--- src/rtl/mips_pkg.sv ---
// Shared definitions for the multi-cycle MIPS slice: memory sequencer states,
// opcodes shared with the control unit, and default widths.
package mips_pkg;

  localparam int unsigned AW_DEF      = 32;
  localparam int unsigned DW_DEF      = 32;
  localparam int unsigned TIMEOUT_DEF = 255;

  localparam logic [5:0] LW = 6'b100011;
  localparam logic [5:0] SW = 6'b101011;

  typedef enum logic [1:0] {
    IDLE = 2'd0,
    WAIT = 2'd1,
    DONE = 2'd2,
    ERR  = 2'd3
  } mem_state_t;

endpackage

--- src/rtl/mem_stall_ctrl.sv ---
// Memory-access sequencer: turns control-unit memory strobes into a req/ack
// transaction, owns IR/MDR, and stalls the FSM via run. Optional MEM_TIMEOUT_EN.
module mem_stall_ctrl
  import mips_pkg::*;
#(
  parameter int unsigned AW      = AW_DEF,
  parameter int unsigned DW      = DW_DEF,
  parameter int unsigned TIMEOUT = TIMEOUT_DEF
) (
  input  logic          clk,
  input  logic          rst,
  input  logic          run_en,
  input  logic          cu_mem_rd,
  input  logic          cu_mem_wr,
  input  logic          cu_irwrite,
  input  logic          cu_iord,
  input  logic [AW-1:0] pc,
  input  logic [AW-1:0] alu_out,
  input  logic [DW-1:0] wdata,
  output logic          run,
  output logic          mem_req,
  output logic          mem_we,
  output logic [AW-1:0] mem_addr,
  output logic [DW-1:0] mem_wdata,
  input  logic          mem_ack,
  input  logic [DW-1:0] mem_rdata,
  output logic [DW-1:0] ir,
  output logic [DW-1:0] mdr,
  output logic          busy,
  output logic          bus_err
);

  if (TIMEOUT == 0) begin : g_timeout_check
    $error("mem_stall_ctrl: TIMEOUT must be at least 1");
  end

  mem_state_t    state, state_n;
  logic          req_n, we_n;
  logic [AW-1:0] addr_n;
  logic [DW-1:0] wd_n, ir_n, mdr_n;
  logic          access;

  assign access = cu_mem_rd | cu_mem_wr;
  assign busy   = (state == WAIT) || (state == DONE);

`ifdef MEM_TIMEOUT_EN
  localparam int unsigned CW = ($clog2(TIMEOUT + 1) > 8) ? $clog2(TIMEOUT + 1) : 8;
  logic [CW-1:0] cnt, cnt_n;
  logic          err_q, err_n;
  assign bus_err = err_q;
`else
  assign bus_err = 1'b0;
`endif

  always_ff @(posedge clk) begin
    if (rst) begin
      state     <= IDLE;
      mem_req   <= 1'b0;
      mem_we    <= 1'b0;
      mem_addr  <= '0;
      mem_wdata <= '0;
      ir        <= '0;
      mdr       <= '0;
`ifdef MEM_TIMEOUT_EN
      cnt       <= '0;
      err_q     <= 1'b0;
`endif
    end else begin
      state     <= state_n;
      mem_req   <= req_n;
      mem_we    <= we_n;
      mem_addr  <= addr_n;
      mem_wdata <= wd_n;
      ir        <= ir_n;
      mdr       <= mdr_n;
`ifdef MEM_TIMEOUT_EN
      cnt       <= cnt_n;
      err_q     <= err_n;
`endif
    end
  end

  always_comb begin
    state_n = state;
    req_n   = mem_req;
    we_n    = mem_we;
    addr_n  = mem_addr;
    wd_n    = mem_wdata;
    ir_n    = ir;
    mdr_n   = mdr;
    run     = 1'b0;
`ifdef MEM_TIMEOUT_EN
    cnt_n   = cnt;
    err_n   = err_q;
`endif
    case (state)
      IDLE: begin
        if (!access) begin
          run = run_en;
        end else if (run_en) begin
          req_n   = 1'b1;
          we_n    = cu_mem_wr;
          addr_n  = cu_iord ? alu_out : pc;
          wd_n    = wdata;
          state_n = WAIT;
`ifdef MEM_TIMEOUT_EN
          cnt_n   = '0;
`endif
        end
      end
      WAIT: begin
        if (mem_ack) begin
          req_n   = 1'b0;
          state_n = DONE;
          // The registered write flag decides capture, so rd&wr never loads data.
          if (!mem_we) begin
            if (cu_irwrite) ir_n  = mem_rdata;
            else            mdr_n = mem_rdata;
          end
`ifdef MEM_TIMEOUT_EN
        end else if (cnt == CW'(TIMEOUT - 1)) begin
          req_n   = 1'b0;
          err_n   = 1'b1;
          state_n = ERR;
        end else begin
          cnt_n = cnt + 1'b1;
`endif
        end
      end
      DONE: begin
        run = run_en;
        if (run_en) state_n = IDLE;
      end
      default: ;
    endcase
  end

endmodule

--- config.mk ---
export PLATFORM = ihp-sg13g2
export DESIGN_NAME = mem_stall_ctrl
export DESIGN_NICKNAME = d
export VERILOG_FILES = /design/src/rtl/mips_pkg.sv /design/src/rtl/mem_stall_ctrl.sv
export SDC_FILE = /design/constraint.sdc
export NUM_CORES = 1
export LEC_CHECK = 0
export ABC_AREA = 1
export BUFFER_PORTS_ARGS = -buffer_cell sg13g2_buf_4
export CORE_ASPECT_RATIO = 1.5
export CORE_MARGIN = 20
export CORE_UTILIZATION = 35
export DETAILED_ROUTE_END_ITERATION = 10
export PLACE_DENSITY_LB_ADDON = 0.05
export SYNTH_ARGS = -nofsm -noshare
export SYNTH_HDL_FRONTEND = slang
export SYNTH_SLANG_ARGS = --single-unit
--- constraint.sdc ---
create_clock -name clk -period 2.2 [get_ports clk]
set_clock_uncertainty 0.1 [all_clocks]
set_input_delay 0.44 -clock clk [delete_from_list [all_inputs] [get_ports clk]]
set_output_delay 0.44 -clock clk [all_outputs]
set_load 0.02 [all_outputs]
==> run summary <==
Filler cells: 2056
Starting Density: 0.356
Area Growth Syn to Fin: 51.0%
Hold Fails Final Rpt: 0
Max-Cap Viols: 0
Worst hold path class: input pin to flop
Clock share of power: 0.414
Period utilization: 0.699
Die height: 270 µm
VDD IR-drop max: 5.83 mV
Initial antenna violation count: 0
Fin. max-slew vios: 0
CTS H-tree lvls: 5
Nets@finish: 1333
Post-CTS setup buffers: 0
Buffer depth of the longest clock path: 3
Tapcells: 0
Sw Ratio: 0.180
Reg area: 0.00647 mm²
Worst Setup Start Kind: flop
Clk slew on worst S/H paths: 0.02 ns
TritonCTS clock tree: built
DRT Pass-1 Iters: 4
Global route overflow: 0
Worst slew pin tran: 0.271 ns
Yosys top cell area share: 0.524
Largest cells by area after synthesis: dfrbpq_1 52%, nand2_1 7.7%, nand2b_2 7.1%
RSZ-0062 raised after global routing: false
Int Pwr: 6.03 mW
Insertion delay to the later sink of the worst-skew pair: 0.36 ns
Setup WS post-layout: 0.663 ns
Share of layout cells above drive strength 1: 0.374
R2R setup slack: 0.66 ns
Die width: 193 µm
Length of routed wiring on Metal2: 15700 µm
Gpl congestion: 0.593
DP HPWL: 24900 µm
Metal3 wire len: 14000 µm
Critical Path Fanout Max: 8
Vias per cell: 4.79
Cells after Synth: 724
CTS Hold Bufs: 0
WL/cell: 25.0 µm
I/O pin count: 269
Final min period: 1.54 ns
Sequential share of the synthesized area: 0.524
Unique masters post-synth: 22
Sequential share of power: 0.475
# resized after CTS: 0
First-pass GRT wire length: 44700 µm
# clock sinks: 132
Final setup fails: 0
CORE AREA: 0.0347 mm²
#FFs+latches synth: 132
Max-fanout violation count: 1
NetSw: 1.32 mW
Final antenna-violating net count: 0
Nature of the critical path endpoint: flop
Yosys warns: 1
Peak Freq: 651 MHz
Vias in the first global route: 6303
Status: finished, violations left
Worst EP required: 2.34 ns
Placement Setup Slack: 0.403 ns
TritonCTS Buffers: 49
Syn avg cell area: 17.1 µm²
Port bufs: 267
# DRC: 0
Vias: 5745
Worst EP arrival: 1.68 ns
Pwr Density: 394 mW/mm²
Metal4 wire len: 311 µm
Root Buffer: buf_8
Comb pwr share: 0.112
Gr usage total: 0.0774
Slew HR: 0.892
Mapped cell area: 0.0124 mm²
Sum of negative setup slack: 0 ns
Multi-input logic area: 0.00503 mm²
WL final: 30000 µm
Die ar.: 0.0522 mm²
Failing checks: fanout limit
P_leak: 1140 nW
DRT iter0 DRCs: 219
N_diodes: 0
Crit Path Category: flop to flop
Yosys top cell by area: dfrbpq_1
Std-Cell Rows: 60
Largest net degree at the start of global routing: 17
Final hold slack: 0.138 ns
## routing by layer
layer   vias up  track usage  share of wire
Metal5        -            0              0
Metal1     3221            -              -
Metal2     2468        0.187           0.52
Metal4        0            0          0.010
Metal3       56        0.128           0.47
## cells in the mapped netlist (all sizes together)
library cell and number:
xor2 1, nor2b 65, nor3 34, nand2b 66, tiehi 1, mux2 32, buf 54, dfrbpq 132
tielo 1, a21oi 35, nand2 133, nor2 69, nand3 65, inv 36
## area by class of cell
type | instances | share of cell area
Clock buffer | 49 | 0.0807
Clock inverter | 4 | 0.00117
Inverter | 36 | 0.0108
Multi-Input combinational cell | 500 | 0.270
Sequential cell | 132 | 0.347
Tie cell | 133 | 0.0518
Timing Repair Buffer | 345 | 0.239
## path summary, 6_finish.rpt
check | startpoint | end | cells past startpoint
setup / recovery | state[1] | ir[29] | 9
hold / removal | rst | mem_addr[8] | 2
setup reg to reg | state[1] | ir[29] | 9
hold reg to reg | mem_addr[30] | mem_addr[30] | 2
## flip-flops by register name, indices dropped and copies added (netlist names)
signal,cells
mem_wdata,32
mem_req,1
mdr,32
mem_addr,32
state,2
mem_we,1
ir,32
## worst max-delay path, stage by stage (launching register included)
cell and delay (ns):
dfrbpq_1 0.24, inv_4 0.04, nand3_1 0.15, nor2b_2 0.15
buf_1 0.19, buf_1 0.17, buf_1 0.18, nand3_1 0.10
nand2_1 0.07, nor2b_2 0.03
## power by group through the flow
stage	clock network, mW	logic, mW	registers, mW
after floorplan	0	0.372	3.57
after global placement	0	0.827	3.51
after detailed placement	0	0.826	3.51
after CTS	3.10	0.829	3.49
after global routing	3.21	0.894	3.50
final	3.04	0.819	3.49
## through the flow
stage	std cells	total power, mW	utilization	instance area [µm²]
2_1_floorplan	855	3.95	-	13300
3_3_place_gp	1146	4.34	0.493	17100
3_5_place_dp	1146	4.34	0.493	17100
4_1_cts	1199	7.42	0.537	18600
5_1_grt	1199	7.60	0.537	18600
6_report	1199	7.35	0.537	18600
## kinds of logic after synthesis
family / after synthesis / share of synthesized area
xor+xnor: 1 / 0.00118
mux: 32 / 0.0470
flops: 132 / 0.524
simple gates: 432 / 0.333
other cells: 2 / 0.00118
compound gates: 35 / 0.0257
buf+inv: 90 / 0.0683
## cell usage in the layout, fill, tap and decap left out, drive strengths merged
cell type	Yosys	final
xor2	1	1
inv	36	40
dfrbpq	132	132
tiehi	1	132
a21oi	35	35
nor2	69	69
nor2b	65	65
nor3	34	34
buf	54	394
nand2b	66	66
nand2	133	133
nand3	65	65
tielo	1	1
mux2	32	32
(Power assumes the default switching activity.)
